--- src/rtl/risc_16_bit.sv ---
// risc_16_bit: single-cycle 16-bit RISC core with an internal instruction ROM,
// an 8x16 register file and an 8x16 data memory. Every datapath and control
// signal is brought out as a debug tap so the core can be observed cycle by cycle.
module risc_16_bit (
    input  logic         clk,
    input  logic         rst,
    output logic [15:0]  pc_current,
    output logic [15:0]  pc_next,
    output logic [15:0]  pc2,
    output logic [15:0]  PC_j,
    output logic [15:0]  PC_beq,
    output logic [15:0]  PC_2beq,
    output logic [15:0]  PC_bne,
    output logic [15:0]  PC_2bne,
    output logic [15:0]  instr,
    output logic [3:0]   opcode,
    output logic [12:0]  jump_shift,
    output logic [1:0]   reg_dst,
    output logic [1:0]   mem_to_reg,
    output logic [1:0]   alu_op,
    output logic         jump,
    output logic         beq,
    output logic         bne,
    output logic         mem_read,
    output logic         mem_write,
    output logic         alu_src,
    output logic         reg_write,
    output logic         beq_control,
    output logic         bne_control,
    output logic         zero_flag,
    output logic [2:0]   reg_read_addr_1,
    output logic [2:0]   reg_read_addr_2,
    output logic [2:0]   reg_write_dest,
    output logic [15:0]  reg_read_data_1,
    output logic [15:0]  reg_read_data_2,
    output logic [15:0]  reg_write_data,
    output logic [15:0]  alu_in1,
    output logic [15:0]  alu_in2,
    output logic [15:0]  ALU_out,
    output logic [2:0]   ALU_Control,
    output logic [15:0]  mem_access_addr,
    output logic [15:0]  mem_write_data,
    output logic [15:0]  mem_read_data,
    output logic [127:0] reg_array,
    output logic [127:0] memory
);

    typedef enum logic [3:0] {
        OP_LD  = 4'h0,
        OP_ST  = 4'h1,
        OP_ADD = 4'h2,
        OP_SUB = 4'h3,
        OP_INV = 4'h4,
        OP_LSL = 4'h5,
        OP_LSR = 4'h6,
        OP_AND = 4'h7,
        OP_OR  = 4'h8,
        OP_SLT = 4'h9,
        OP_BEQ = 4'hB,
        OP_BNE = 4'hC,
        OP_JMP = 4'hD
    } opcode_e;

    logic [15:0] regs [8];
    logic [15:0] dmem [8];
    logic [15:0] imm;

    // Instruction ROM: fixed program, one halfword per even PC value.
    always_comb begin
        case (pc_current[4:1])
            4'd0:    instr = 16'h0400;
            4'd1:    instr = 16'h0441;
            4'd2:    instr = 16'h2050;
            4'd3:    instr = 16'h1280;
            4'd4:    instr = 16'h3050;
            4'd5:    instr = 16'h4050;
            4'd6:    instr = 16'h5050;
            4'd7:    instr = 16'h6050;
            4'd8:    instr = 16'h7050;
            4'd9:    instr = 16'h8050;
            4'd10:   instr = 16'h9050;
            4'd11:   instr = 16'h2000;
            4'd12:   instr = 16'hB041;
            4'd13:   instr = 16'hC040;
            4'd14:   instr = 16'hD000;
            default: instr = 16'h0000;
        endcase
    end

    assign opcode          = instr[15:12];
    assign jump_shift      = {instr[11:0], 1'b0};
    assign reg_read_addr_1 = instr[11:9];
    assign reg_read_addr_2 = instr[8:6];
    assign imm             = {{10{instr[5]}}, instr[5:0]};

    // Main decoder: every control tap starts at zero so unlisted opcodes act as NOPs.
    // NOTE: assigning a default to every output before the case keeps always_comb free of latches.
    always_comb begin
        reg_dst    = 2'b00;
        mem_to_reg = 2'b00;
        alu_op     = 2'b00;
        jump       = 1'b0;
        beq        = 1'b0;
        bne        = 1'b0;
        mem_read   = 1'b0;
        mem_write  = 1'b0;
        alu_src    = 1'b0;
        reg_write  = 1'b0;
        case (opcode)
            OP_LD: begin
                alu_op     = 2'b10;
                mem_to_reg = 2'b01;
                mem_read   = 1'b1;
                alu_src    = 1'b1;
                reg_write  = 1'b1;
            end
            OP_ST: begin
                alu_op    = 2'b10;
                alu_src   = 1'b1;
                mem_write = 1'b1;
            end
            OP_ADD, OP_SUB, OP_INV, OP_LSL, OP_LSR, OP_AND, OP_OR, OP_SLT: begin
                reg_dst   = 2'b01;
                reg_write = 1'b1;
            end
            OP_BEQ: begin
                alu_op = 2'b01;
                beq    = 1'b1;
            end
            OP_BNE: begin
                alu_op = 2'b01;
                bne    = 1'b1;
            end
            OP_JMP: jump = 1'b1;
            default: ;
        endcase
    end

    // ALU function select; R-type opcodes 2..9 map directly onto codes 0..7.
    always_comb begin
        case (alu_op)
            2'b10:   ALU_Control = 3'b000;
            2'b01:   ALU_Control = 3'b001;
            default: ALU_Control = opcode[2:0] - 3'd2;
        endcase
    end

    assign reg_read_data_1 = regs[reg_read_addr_1];
    assign reg_read_data_2 = regs[reg_read_addr_2];
    assign alu_in1         = reg_read_data_1;
    assign alu_in2         = alu_src ? imm : reg_read_data_2;

    // ALU datapath; shifts use the full 16-bit amount, so 16 or more yields zero.
    always_comb begin
        case (ALU_Control)
            3'b000:  ALU_out = alu_in1 + alu_in2;
            3'b001:  ALU_out = alu_in1 - alu_in2;
            3'b010:  ALU_out = ~alu_in1;
            3'b011:  ALU_out = alu_in1 << alu_in2;
            3'b100:  ALU_out = alu_in1 >> alu_in2;
            3'b101:  ALU_out = alu_in1 & alu_in2;
            3'b110:  ALU_out = alu_in1 | alu_in2;
            default: ALU_out = (alu_in1 < alu_in2) ? 16'd1 : 16'd0;
        endcase
    end

    assign zero_flag       = (ALU_out == 16'd0);
    assign mem_access_addr = ALU_out;
    assign mem_write_data  = reg_read_data_2;
    assign mem_read_data   = mem_read ? dmem[ALU_out[2:0]] : 16'd0;
    assign reg_write_dest  = reg_dst[0] ? instr[5:3] : reg_read_addr_2;
    assign reg_write_data  = mem_to_reg[0] ? mem_read_data : ALU_out;

    assign pc2         = pc_current + 16'd2;
    assign PC_beq      = pc2 + (imm << 1);
    assign PC_bne      = PC_beq;
    assign beq_control = beq & zero_flag;
    assign bne_control = bne & ~zero_flag;
    assign PC_2beq     = beq_control ? PC_beq : pc2;
    assign PC_2bne     = bne_control ? PC_bne : PC_2beq;
    assign PC_j        = {pc2[15:13], jump_shift};
    assign pc_next     = jump ? PC_j : PC_2bne;

    // Program counter advances to the selected next PC every cycle.
    // NOTE: sequential state is updated with non-blocking assignments so all flops sample pre-edge values.
    always_ff @(posedge clk) begin
        if (rst) pc_current <= 16'd0;
        else     pc_current <= pc_next;
    end

    // Register file write port; reads above see the pre-edge contents.
    // NOTE: this array is cleared on reset because software relies on all registers starting at zero.
    always_ff @(posedge clk) begin
        if (rst) begin
            for (int i = 0; i < 8; i++) regs[i] <= 16'd0;
        end else if (reg_write) begin
            regs[reg_write_dest] <= reg_write_data;
        end
    end

    // Data memory write port; reset loads the two seed operands into words 0 and 1.
    always_ff @(posedge clk) begin
        if (rst) begin
            for (int i = 2; i < 8; i++) dmem[i] <= 16'd0;
            dmem[0] <= 16'h0001;
            dmem[1] <= 16'h0002;
        end else if (mem_write) begin
            dmem[ALU_out[2:0]] <= mem_write_data;
        end
    end

    // Flatten register file and data memory for the packed debug taps.
    always_comb begin
        reg_array = '0;
        memory    = '0;
        for (int i = 0; i < 8; i++) begin
            reg_array[i*16 +: 16] = regs[i];
            memory[i*16 +: 16]    = dmem[i];
        end
    end

endmodule

--- config.mk ---
export PLATFORM = asap7
export DESIGN_NAME = risc_16_bit
export DESIGN_NICKNAME = d
export VERILOG_FILES = /design/src/rtl/risc_16_bit.sv
export SDC_FILE = /design/constraint.sdc
export NUM_CORES = 1
export LEC_CHECK = 0
export ABC_AREA = 1
export BUFFER_PORTS_ARGS = -buffer_cell BUFx2_ASAP7_75t_R
export CAP_MARGIN = 20
export CORE_MARGIN = 1.2
export CORE_UTILIZATION = 56
export CORNER = BC
export CTS_BUF_LIST = BUFx2_ASAP7_75t_R BUFx4_ASAP7_75t_R BUFx8_ASAP7_75t_R
export DETAILED_ROUTE_END_ITERATION = 7
export GPL_TIMING_DRIVEN = 0
export PLACE_DENSITY = 0.85
export REMOVE_ABC_BUFFERS = 1
export SETUP_SLACK_MARGIN = 20.0
export SYNTH_ARGS = -nofsm -noshare
export SYNTH_HDL_FRONTEND = slang
export SYNTH_SLANG_ARGS = --single-unit
--- constraint.sdc ---
# times in ps, capacitances in fF
create_clock -name clk -period 1032 [get_ports clk]
set_clock_uncertainty 15 [all_clocks]
set_input_delay 206.4 -clock clk [delete_from_list [all_inputs] [get_ports clk]]
set_output_delay 206.4 -clock clk [all_outputs]
set_load 1 [all_outputs]
--- asap7_excerpts/config.mk ---
# From asap7/config.mk (excerpt)
# The design's config.mk overrides what is set with ?=.
export DONT_USE_CELLS          = *x1p*_ASAP7* *xp*_ASAP7*
export DONT_USE_CELLS          += SDF* ICG*
export IO_PLACER_H             ?= M4
export IO_PLACER_V             ?= M5
export PLACE_DENSITY ?= 0.60
export MIN_ROUTING_LAYER       ?= M2
export MIN_CLK_ROUTING_LAYER   ?= M4
export MAX_ROUTING_LAYER       ?= M7
--- asap7_excerpts/tech.lef ---
# From asap7/lef/asap7_tech_1x_201209.lef (excerpt)
LAYER M2
  TYPE ROUTING ;
  DIRECTION HORIZONTAL ;
  WIDTH 0.018 ;
  PITCH 0.045 0.036 ;
END M2
LAYER M3
  TYPE ROUTING ;
  DIRECTION VERTICAL ;
  PITCH 0.036 ;
  WIDTH 0.018 ;
END M3
LAYER M4
  TYPE ROUTING ;
  DIRECTION HORIZONTAL ;
  PITCH 0.048 ;
  WIDTH 0.024 ;
END M4
LAYER M5
  TYPE ROUTING ;
  DIRECTION VERTICAL ;
  PITCH 0.048 ;
  WIDTH 0.024 ;
END M5
LAYER M6
  TYPE ROUTING ;
  DIRECTION HORIZONTAL ;
  PITCH 0.064 ;
  WIDTH 0.032 ;
END M6
LAYER M7
  TYPE ROUTING ;
  DIRECTION VERTICAL ;
  PITCH 0.064 ;
  WIDTH 0.032 ;
  TYPE ROUTING ;
  DIRECTION VERTICAL ;
END M7
# From asap7/lef/asap7sc7p5t_28_R_1x_220121a.lef (excerpt)
SITE asap7sc7p5t
  CLASS CORE ;
  SIZE 0.054 BY 0.270 ;
END asap7sc7p5t
--- asap7_excerpts/setRC.tcl ---
# From asap7/setRC.tcl (excerpt)
# kohm/um and fF/um, for estimates until the routed wires are extracted.
set_layer_rc -layer M2 -resistance 4.62311E-02 -capacitance 1.84542E-01
set_layer_rc -layer M3 -resistance 3.63251E-02 -capacitance 1.53955E-01
set_layer_rc -layer M4 -resistance 2.03083E-02 -capacitance 1.89434E-01
set_layer_rc -layer M5 -resistance 1.93005E-02 -capacitance 1.71593E-01
set_layer_rc -layer M6 -resistance 1.18619E-02 -capacitance 1.76146E-01
set_layer_rc -layer M7 -resistance 1.25311E-02 -capacitance 1.47030E-01
set_wire_rc -signal -resistance 3.23151E-02 -capacitance 1.73323E-01
set_wire_rc -clock -resistance 5.13971E-02 -capacitance 1.44549E-01
--- asap7_excerpts/cells.lib ---
/* Parts of the Liberty data used for synthesis and timing (excerpt, values as in the source).
   Cells: for some kinds of gate, the type with the most total area after synthesis. It also covers
   part of the worst setup path after synthesis. Delay tables are given for some arcs of that path,
   cut to the rows and columns near its slews and loads. All files have the units and conditions of
   the first. Everything else is left out. */
/* asap7/lib/NLDM/asap7sc7p5t_AO_RVT_FF_nldm_211120.lib.gz */
library (asap7sc7p5t_AO_RVT_FF_nldm_211120) {
  delay_model : table_lookup;
  capacitive_load_unit (1,ff);
  leakage_power_unit : "1pW";
  time_unit : "1ps";
  voltage_unit : "1V";
  nom_temperature : 0;
  nom_voltage : 0.77;
  operating_conditions (PVT_0P77V_0C) {
    process : 1;
    temperature : 0;
    voltage : 0.77;
  }
  lu_table_template (delay_template_7x7_x1) {
    variable_1 : input_net_transition;
    variable_2 : total_output_net_capacitance;
  }
  cell (AOI21x1_ASAP7_75t_R) {
    area : 0.11664;
    leakage_power () {
      value : 80.7926;
    }
    pin (Y) {
      direction : output;
      function : "(!A1 * !B) + (!A2 * !B)";
      timing () {
        related_pin : "A2";
        timing_sense : negative_unate;
        timing_type : combinational;
        cell_rise (delay_template_7x7_x1) {
          index_1 ("10, 20, 40");
          index_2 ("0.72, 1.44, 2.88");
          values ( \
            "8.77546, 10.6628, 14.3608", \
            "10.5845, 12.7651, 16.7629", \
            "13.1869, 15.8286, 20.4805" \
          );
        }
      }
    }
    pin (A1) {
      direction : input;
      capacitance : 1.23979;
      rise_capacitance : 1.22328;
      fall_capacitance : 1.23979;
    }
    pin (A2) {
      direction : input;
      capacitance : 1.08977;
      rise_capacitance : 1.08884;
      fall_capacitance : 1.08977;
    }
    pin (B) {
      direction : input;
      capacitance : 1.24162;
      rise_capacitance : 1.24162;
      fall_capacitance : 1.23913;
    }
  }
}
/* asap7/lib/NLDM/asap7sc7p5t_INVBUF_RVT_FF_nldm_220122.lib.gz */
library (asap7sc7p5t_INVBUF_RVT_FF_nldm_211120) {
  lu_table_template (delay_template_7x7_x1) {
    variable_1 : input_net_transition;
    variable_2 : total_output_net_capacitance;
  }
  cell (BUFx2_ASAP7_75t_R) {
    area : 0.0729;
    leakage_power () {
      value : 86.9786;
    }
    pin (Y) {
      direction : output;
      function : "A";
    }
    pin (A) {
      direction : input;
      capacitance : 0.577042;
      rise_capacitance : 0.577042;
      fall_capacitance : 0.576706;
    }
  }
  cell (BUFx3_ASAP7_75t_R) {
    area : 0.08748;
    pin (Y) {
      direction : output;
      function : "A";
      timing () {
        related_pin : "A";
        timing_sense : positive_unate;
        timing_type : combinational;
        cell_rise (delay_template_7x7_x1) {
          index_1 ("10, 20, 40, 80");
          index_2 ("2.88, 5.76, 11.52");
          values ( \
            "14.7776, 17.6644, 22.9715", \
            "17.495, 20.3944, 25.6585", \
            "21.1285, 24.0605, 29.4169", \
            "25.8579, 28.8689, 34.2457" \
          );
        }
      }
    }
    pin (A) {
      direction : input;
      capacitance : 0.693513;
      rise_capacitance : 0.693366;
      fall_capacitance : 0.693513;
    }
  }
}
/* asap7/lib/NLDM/asap7sc7p5t_SIMPLE_RVT_FF_nldm_211120.lib.gz */
library (asap7sc7p5t_SIMPLE_RVT_FF_nldm_250407) {
  lu_table_template (delay_template_7x7) {
    variable_1 : input_net_transition;
    variable_2 : total_output_net_capacitance;
  }
  cell (NAND2x2_ASAP7_75t_R) {
    area : 0.1458;
    pin (Y) {
      direction : output;
      function : "(!A) + (!B)";
      timing () {
        related_pin : "B";
        timing_sense : negative_unate;
        timing_type : combinational;
        cell_rise (delay_template_7x7) {
          index_1 ("10, 20, 40");
          index_2 ("2.88, 5.76, 11.52");
          values ( \
            "10.0419, 14.0515, 21.8378", \
            "12.9648, 17.418, 25.23", \
            "17.103, 22.9483, 32.1045" \
          );
        }
      }
    }
    pin (A) {
      direction : input;
      capacitance : 2.09909;
      rise_capacitance : 2.09909;
      fall_capacitance : 2.03619;
    }
    pin (B) {
      direction : input;
      capacitance : 2.22176;
      rise_capacitance : 2.21795;
      fall_capacitance : 2.22176;
    }
  }
  cell (NOR2x1_ASAP7_75t_R) {
    area : 0.08748;
    pin (Y) {
      direction : output;
      function : "(!A * !B)";
      timing () {
        related_pin : "B";
        timing_sense : negative_unate;
        timing_type : combinational;
        cell_fall (delay_template_7x7) {
          index_1 ("10, 20, 40");
          index_2 ("0.72, 1.44, 2.88, 5.76, 11.52");
          values ( \
            "7.09374, 9.07232, 12.5792, 19.3799, 32.7821", \
            "8.81029, 11.4265, 15.6103, 22.5113, 35.9617", \
            "11.1162, 14.5169, 20.0074, 28.5541, 42.3803" \
          );
        }
      }
    }
    pin (A) {
      direction : input;
      capacitance : 1.08944;
      rise_capacitance : 1.05275;
      fall_capacitance : 1.08944;
    }
    pin (B) {
      direction : input;
      capacitance : 1.10419;
      rise_capacitance : 1.10419;
      fall_capacitance : 1.10223;
    }
  }
}
/* asap7/lib/NLDM/asap7sc7p5t_SEQ_RVT_FF_nldm_220123.lib */
library (asap7sc7p5t_SEQ_RVT_FF_nldm_220123) {
  lu_table_template (delay_template_7x7) {
    variable_1 : input_net_transition;
    variable_2 : total_output_net_capacitance;
  }
  cell (DFFHQNx1_ASAP7_75t_R) {
    area : 0.2916;
    leakage_power () {
      value : 150.698;
    }
    pin (QN) {
      direction : output;
      function : "IQN";
      timing () {
        related_pin : "CLK";
        timing_sense : non_unate;
        timing_type : rising_edge;
        cell_rise (delay_template_7x7) {
          index_1 ("5, 10");
          index_2 ("0.72, 1.44, 2.88");
          values ( \
            "33.7549, 37.0862, 42.5329", \
            "35.3278, 38.6193, 44.0722" \
          );
        }
      }
    }
    pin (CLK) {
      direction : input;
      capacitance : 0.52201;
      rise_capacitance : 0.517449;
      fall_capacitance : 0.52201;
    }
    pin (D) {
      direction : input;
      capacitance : 0.62135;
      rise_capacitance : 0.62135;
      fall_capacitance : 0.619256;
    }
    ff (IQN,IQNN) {
      clocked_on : "CLK";
      next_state : "!D";
    }
  }
}
### Yosys cells after proc, flatten, opt, wreduce, memory -nomap -nowiden

Memory sizes are Yosys's and may differ from the RTL's. A register that Yosys moved wholly into a read port is not among the register bits.
Cells that the tools add are included.

| word-level totals | value |
|---|---|
| bits in registers | 16 |
| memory bits (writable) | 256 |
| memory bits (read-only) | 160 |
| input bits | 2 |
| output and inout bits | 589 |
| logic and storage cells | 82 |
| memories | 3 |

| cells by class | value |
|---|---|
| add/subtract/negate cells | 5 |
| order comparisons | 1 |
| equal/unequal tests | 20 |
| shift-type cells | 2 |
| multiplexer cells | 35 |
| bitwise operators | 6 |
| reduce and logical (&&, ||, !) cells | 9 |

Memory list:

| memory | words | width | rd ports | clocked after Yosys merged registers in | wr ports | RTL line | RTL |
|---|---|---|---|---|---|---|---|
| (name not given) | 16 | 10 | 1 | 1 | 0 | 70 | `case (pc_current[4:1])` |
| dmem | 8 | 16 | 9 | 0 | 8 | 65 | `logic [15:0] dmem [8];` |
| regs | 8 | 16 | 10 | 0 | 8 | 64 | `logic [15:0] regs [8];` |

Operator list:

| operator | count |
|---|---|
| $mux 16 | 8 |
| $pmux 16 s7 | 1 |
| $add 16x16->16 | 2 |
| $reduce_or 16->1 | 2 |
| $eq 4x4->1 const B | 5 |
| $mux 1 | 20 |
| $add 16x2->16 const B | 1 |
| $and 16x16->16 | 1 |
| $eq 4x3->1 const B | 4 |
| $logic_not 16->1 | 1 |
| $lt 16x16->1 | 1 |
| $not 16->16 | 1 |
| $or 16x16->16 | 1 |
| $shl 16x16->16 | 1 |
| $shr 16x16->16 | 1 |
| $sub 16x16->16 | 1 |
| $eq 3x3->1 const B | 3 |
| $mux 3 | 3 |
| $reduce_or 9->1 | 1 |
| $eq 4x2->1 const B | 2 |
| $reduce_or 8->1 | 1 |
| $eq 3x2->1 const B | 2 |
| $pmux 3 s2 | 1 |
| $eq 4x1->1 const B | 1 |
| 11 further kinds | 13 |

### Depth between registers and ports, before layout

| depth | value |
|---|---|
| depth in word-level cells | 13 |
| mapped depth | 38 |
| gate-level depth less buffers | 34 |

### Least setup slack after synthesis

No wires, ideal clock.

| path | value |
|---|---|
| path type | register to output |
| start | reg instr[9] (netlist name) |
| end | out pc_next[14] |
| data arrival time | 630.9 ps |
| data required time | 810.6 ps |
| setup slack | 179.7 ps |
| cell stages (with the launch flop) | 35 |
| path buffers | 9 |
| path through | DFFHQNx1 > BUFx12f > INVx8 > BUFx4f > BUFx3 > AO21x1 > AOI21x1 > BUFx3 > INVx1 > BUFx4f > BUFx6f > BUFx6f > FAx1 > INVx1 > FAx1 > MAJx2 > OAI21x1 > AOI21x1 > INVx2 > NAND2x1 > AOI21x1 > NAND2x1 > AOI21x1 > NAND2x2 > NOR2x1 > NAND2x1 > NOR2x1 > NAND3x2 > NOR2x1 > BUFx3 > NAND2x1 > OA21x2 > INVx1 > AO21x1 > BUFx2 |

| between the ends | value |
|---|---|
| elaborated cells between the ends (all ways) | 18 |
| those cells by class | 2 x add/sub; 1 x order compare; 2 x shift; 5 x mux; 6 x bitwise; 1 x reduce/logical; 1 x memory |

RTL lines:

| element | RTL line | RTL |
|---|---|---|
| $mem_v2 8x16 * | n/a |  |
| $sub 16x16->16, or another cell as far along | 157 | `3'b001: ALU_out = alu_in1 - alu_in2;` |
| $pmux 16 s7 * | 155 | `case (ALU_Control)` |
| named net ALU_out[7] | 39 | `output logic [15:0] ALU_out,` |
| $logic_not 16->1 * | 167 | `assign zero_flag = (ALU_out == 16'd0);` |
| $and 1x1->1 * | 177 | `assign beq_control = beq & zero_flag;` |
| named net beq_control | 28 | `output logic beq_control,` |
| $mux 16 * | 179 | `assign PC_2beq = beq_control ? PC_beq : pc2;` |
| named net PC_2beq[14] | 12 | `output logic [15:0] PC_2beq,` |
| $mux 16 * | 180 | `assign PC_2bne = bne_control ? PC_bne : PC_2beq;` |
| named net PC_2bne[14] | 14 | `output logic [15:0] PC_2bne,` |
| $mux 16 * | 182 | `assign pc_next = jump ? PC_j : PC_2bne;` |
| end, declared | 8 | `output logic [15:0] pc_next,` |

Mark *: on every way through the listed nets, which the timed path passes. The rest lies on a longest branch.

### Worst setup path in the final report

| path | value |
|---|---|
| start | reg instr[9] (netlist name) |
| end | out pc_next[12] |

| between the ends | value |
|---|---|
| word-level cells in the longest chain between the ends | 9 |
| elaborated cells between the ends (all ways) | 18 |
| those cells by class | 2 x add/sub; 1 x order compare; 2 x shift; 5 x mux; 6 x bitwise; 1 x reduce/logical; 1 x memory |

Ends and longest elaborated chain:

| element | RTL line | RTL |
|---|---|---|
| $mem_v2 8x16 * | n/a |  |
| $lt 16x16->1 | 163 | `default: ALU_out = (alu_in1 < alu_in2) ? 16'd1 : 16'd0;` |
| $mux 1 | 163 |  |
| $pmux 16 s7 * | 155 |  |
| $logic_not 16->1 * | 167 |  |
| $and 1x1->1 / $not 1->1 (equally long branches) | 177, 178 |  |
| $mux 16 / $and 1x1->1 (equally long branches) | 179, 178 |  |
| $mux 16 * | 180 |  |
| $mux 16 * | 182 |  |

Mark *: on every way between the ends. The rest lies on a longest branch, timed or not.

### The excerpt's cells in the synthesized netlist

Instances and area:

| cell | count | area (µm²) |
|---|---|---|
| DFFHQNx1 | 217 | 63.277 |
| AOI21x1 | 194 | 22.628 |
| BUFx2 | 303 | 22.089 |
| NOR2x1 | 163 | 14.259 |
| NAND2x2 | 21 | 3.062 |
| BUFx3 | 25 | 2.187 |
| types not in the excerpt (38) | 1620 | 147.797 |
| all cells | 2543 | 275.300 |

### Worst setup path after synthesis, arc by arc

No wires, ideal clock.

| launch | value |
|---|---|
| path type | register to output |
| launch clock arrival | 0.0 ps |

Arcs:

| cell | timing arc | edge in and out | input transition (ps) | fanout | load capacitance (fF) | arc delay (ps) | arrival at the output (ps) |
|---|---|---|---|---|---|---|---|
| DFFHQNx1 | CLK->QN | rise->rise | 0.0 | 1 | 2.60 | 39.9 | 39.9 |
| BUFx12f | A->Y | rise->rise | 24.3 | 10 | 15.65 | 19.5 | 59.5 |
| INVx8 | A->Y | rise->fall | 13.2 | 10 | 12.36 | 9.1 | 68.6 |
| BUFx4f | A->Y | fall->fall | 11.6 | 10 | 10.68 | 20.4 | 89.0 |
| BUFx3 | A->Y | fall->fall | 16.6 | 10 | 11.28 | 24.7 | 113.7 |
| AO21x1 | A1->Y | fall->fall | 21.7 | 2 | 2.17 | 23.1 | 136.8 |
| AOI21x1 | A2->Y | fall->rise | 14.2 | 3 | 2.69 | 14.9 | 151.7 |
| BUFx3 | A->Y | rise->rise | 24.1 | 10 | 8.64 | 23.8 | 175.5 |
| INVx1 | A->Y | rise->fall | 20.6 | 2 | 1.70 | 11.0 | 186.5 |
| BUFx4f | A->Y | fall->fall | 13.4 | 10 | 11.15 | 21.2 | 207.7 |
| BUFx6f | A->Y | fall->fall | 17.2 | 10 | 11.02 | 19.7 | 227.4 |
| BUFx6f | A->Y | fall->fall | 13.0 | 11 | 13.21 | 19.4 | 246.8 |
| (+11 left out) | n/a | n/a | n/a | n/a | n/a | n/a | n/a |
| NAND2x2 | B->Y | fall->rise | 16.9 | 5 | 4.32 | 14.2 | 450.5 |
| NOR2x1 | A->Y | rise->fall | 19.4 | 1 | 1.08 | 11.8 | 462.3 |
| NAND2x1 | B->Y | fall->rise | 12.9 | 1 | 1.10 | 9.7 | 472.0 |
| NOR2x1 | B->Y | rise->fall | 13.4 | 1 | 2.73 | 13.2 | 485.2 |
| NAND3x2 | B->Y | fall->rise | 19.0 | 10 | 7.75 | 22.9 | 508.1 |
| NOR2x1 | B->Y | rise->fall | 34.7 | 6 | 6.10 | 27.8 | 535.9 |
| BUFx3 | A->Y | fall->fall | 37.5 | 10 | 8.13 | 27.5 | 563.3 |
| NAND2x1 | B->Y | fall->rise | 17.4 | 1 | 0.64 | 9.2 | 572.5 |
| OA21x2 | B->Y | rise->rise | 10.6 | 1 | 0.68 | 15.9 | 588.4 |
| INVx1 | A->Y | rise->fall | 6.7 | 2 | 1.61 | 7.3 | 595.7 |
| AO21x1 | A1->Y | fall->fall | 9.7 | 3 | 2.13 | 19.7 | 615.4 |
| BUFx2 | A->Y | fall->fall | 13.8 | 1 | 1.00 | 15.5 | 630.9 |

| end of the path | value |
|---|---|
| data arrival time | 630.9 ps |
| data required time | 810.6 ps |
| setup slack | 179.7 ps |

==> results by group <==
Route
  – Drt drc: 0
  – Final wirelength: 8720 um
  – Antenna-violating nets left: 0
  – DRT M2 WL: 2470 um
  – WL M4: 1630 um
  – Via Count: 24.9k
  – Drt first pass iters: 6
  – M3 Wirelength: 4220 um
  – Wire length per cell: 2.89 um
  – Vias per cell: 8.24
  – Initial DRC count: 591

Global routing
  – Number of global-route vias before repair: 21.7k
  – GRT Residual Overflow: 0
  – GRT Overall Usage: 16.3%
  – First-pass GRT wire length: 12,600 um
  – Largest net degree at the start of global routing: 51

STA
  – PnR worst setup slack: 37.5 ps
  – Tcrit/Tclk final: 96.4%
  – Final setup vio count: 0
  – Minimum clock period after layout: 994 ps
  – Unrepaired setup endpoints after global routing: false
  – Hold Vio Cnt, Final: 0
  – Relative slew slack: 25.9%
  – Worst slew pin tran: 237 ps
  – Fmax achieved: 1.01 GHz
  – Slew Limit Fails: 0

Floorplanning
  – I/O pin count: 591
  – Die Y: 24.6 um
  – CORE AREA: 483 um2
  – Row cnt: 81
  – Width of the die: 24.6 um
  – Die area: 604 um2
  – Initial Utilization: 57.0%

Placed design
  – Pre-CTS setup slack: -61.6 ps
  – Placed Cells incl. Taps: 2,958
  – PortBufs: 501
  – Placed inst area: 297 um2
  – GP Congestion: 0.693
  – DPL Wire Length: 6640 um

Synth
  – Sequential fraction of the synthesis area: 23.0%
  – #FFs+latches synth: 217
  – Yosys warns: 1
  – Commonest register cell after synthesis: DFFHQNx1
  – Synth Cell Area: 275 um2
  – Yosys cell types: 44
  – Asr flop ratio synth: 0%
  – Syn_area_per_cell: 0.108 um2
  – Synthesized instance count: 2,543

Flow run
  – Max cap viols: 0

Hold path
  – Worst Hold Class: register to register
  – Hold Path Origin: dmem[6][7]

Clock network
  – Number of CTS-inserted buffers: 25
  – CTS H-tree lvls: 1
  – Worst-Skew Late Latency: 64 ps
  – CTS tree: done
  – Root buffer cell: BUFx8
  – CTS sink cnt: 217
  – # hold bufs at CTS: 0
  – Clock transition at path regs: 12 ps
  – Deepest clock path buffer count: 3

Final layout
  – Design Area, Final: 306 um2
  – Core Util, Final: 63.3%
  – Fin cells: 3,021
  – Diodes inserted: 0
  – Share of post-route cells with drive strength above 1: 31.6%
  – Fillers: 2,409
  – Syn-to-layout area delta: 11.1%
  – Final #Nets: 2,851

Status
  – Status: finished clean

Critical path
  – Worst Path Max Fanout: 38
  – Worst r2r src: instr[9]
  – WP data arrival: 773 ps
  – Worst EP required: 811 ps
  – Most used cell, CP: NAND2x1
  – Worst setup EP type: output port
  – Critical Path Slowest Stage Cell: DFFHQNx3
  – Peak per-stage delay on the critical path: 64 ps
  – WS Path Type: register to output port
  – Crit start category: register
  – Critical path launch point: instr[9]

Power and ir drop
  – Leak: 0.211 uW
  – Power density cells: 5470 nW/um2
  – Peak VDD IR: 2120 uV
[path summary, 6_finish.rpt]
path	slack [ps]	end	cells after the start
min reg2reg	31	dmem[6][7]	2
min	31	dmem[6][7]	2
max	38	pc_next[12]	26
max reg2reg	263	instr[0]	28
[stage by stage]
stage | power (uW) | hold slack [ps] | setup TNS, ps
global route | 1720 | 32.1 | 0
detailed placement | 1390 | 30.2 | -1923
global placement | 1380 | 29.9 | -160460
CTS | 1650 | 30.8 | 0
floorplan | 1140 | 31.0 | -77386
finish | 1670 | 30.7 | 0
[logic make-up after synthesis]
kind of cell / after synthesis / share of synthesized area, %
AO/OA/AOI/OAI: 858 / 34.2
XOR/XNOR: 41 / 2.39
other: 1 / 0.0159
buffers and inverters: 747 / 16.4
AND/OR/NAND/NOR: 670 / 23.5
flip-flops: 217 / 23.0
adder cells (fa/ha/maj): 9 / 0.535
[sequential cells by signal, indices dropped and copies added, names as in the netlist]
| name | flops |
|---|---|
| regs | 64 |
| dmem | 128 |
| instr | 9 |
| pc_current | 16 |
[power breakdown]
part / switching (uW) / total, uW / leakage (uW) / internal [uW]
sequential: 21.1 / 378 / 0.0358 / 357
clock: 114 / 266 / 0.00536 / 152
combinational: 653 / 1030 / 0.170 / 376
total: 788 / 1670 / 0.211 / 885
[what timing repair did]
action	4_1_cts	5_1_grt
cloned	3	1
resized for setup	15	5
setup buffers	7	11
pin swaps	4	1
setup endpoints to repair	80	43
[synth_stat cells, types with 25 or more instances]
cell type / n / area, um2
AND2x2: 117 / 10.2
AND3x1: 62 / 5.42
AO21x1: 192 / 16.8
AO32x1: 191 / 22.3
AOI21x1: 194 / 22.6
BUFx2: 303 / 22.1
BUFx3: 25 / 2.19
DFFHQNx1: 217 / 63.3
INVx1: 383 / 16.8
NAND2x1: 230 / 20.1
NAND3x1: 46 / 7.38
NOR2x1: 163 / 14.3
OA21x2: 95 / 9.70
OAI21x1: 159 / 18.5
XOR2x2: 39 / 6.25
[layer usage]
layer	share of wire (%)	GRT usage (%)	up-vias
M1	-	-	8810
M2	28	33.4	13000
M3	48	33.8	2581
M4	19	8.31	504
M5	4.4	3.80	14
M6	0.19	0.141	0
M7	0	0	-
[cell type report]
type	count	area, um2	area share [%]
repair buffers	532	41.8	13.7
repair inverters	1	0.0875	0.0286
inverters	398	18.2	5.94
flip-flops and latches	217	63.4	20.7
well taps	162	4.72	1.54
multi-input cells	1581	167	54.8
tie cells	89	3.89	1.27
clock inverters	1	0.0583	0.0191
clock buffers	40	6.28	2.05
[layout by cell type (no fill, tap or decap), drive strengths merged]
master	n
AND2	118
INV	399
AOI21	194
XOR2	39
OR4	1
AO32	191
OA21	95
TIELO	89
OR3	3
NAND2	251
AOI211	6
AOI221	3
AO21	194
OR2	6
OAI22	2
MAJ	5
OA22	1
XNOR2	2
AND3	62
NOR2	172
DFFHQN	217
NAND3	47
CKINVDC	1
OA211	4
OAI21	159
BUF	572
NOR3	11
AND4	2
AO221	8
FA	4
AOI22	1
[critical path, delay by kind of cell (launching register included)]
kind / cells / cell delay (ps)
flops: 1 / 64
buf+inv: 5 / 79
compound gates: 6 / 132
simple gates: 15 / 359
No activity file was read; power rests on OpenSTA's default activity.
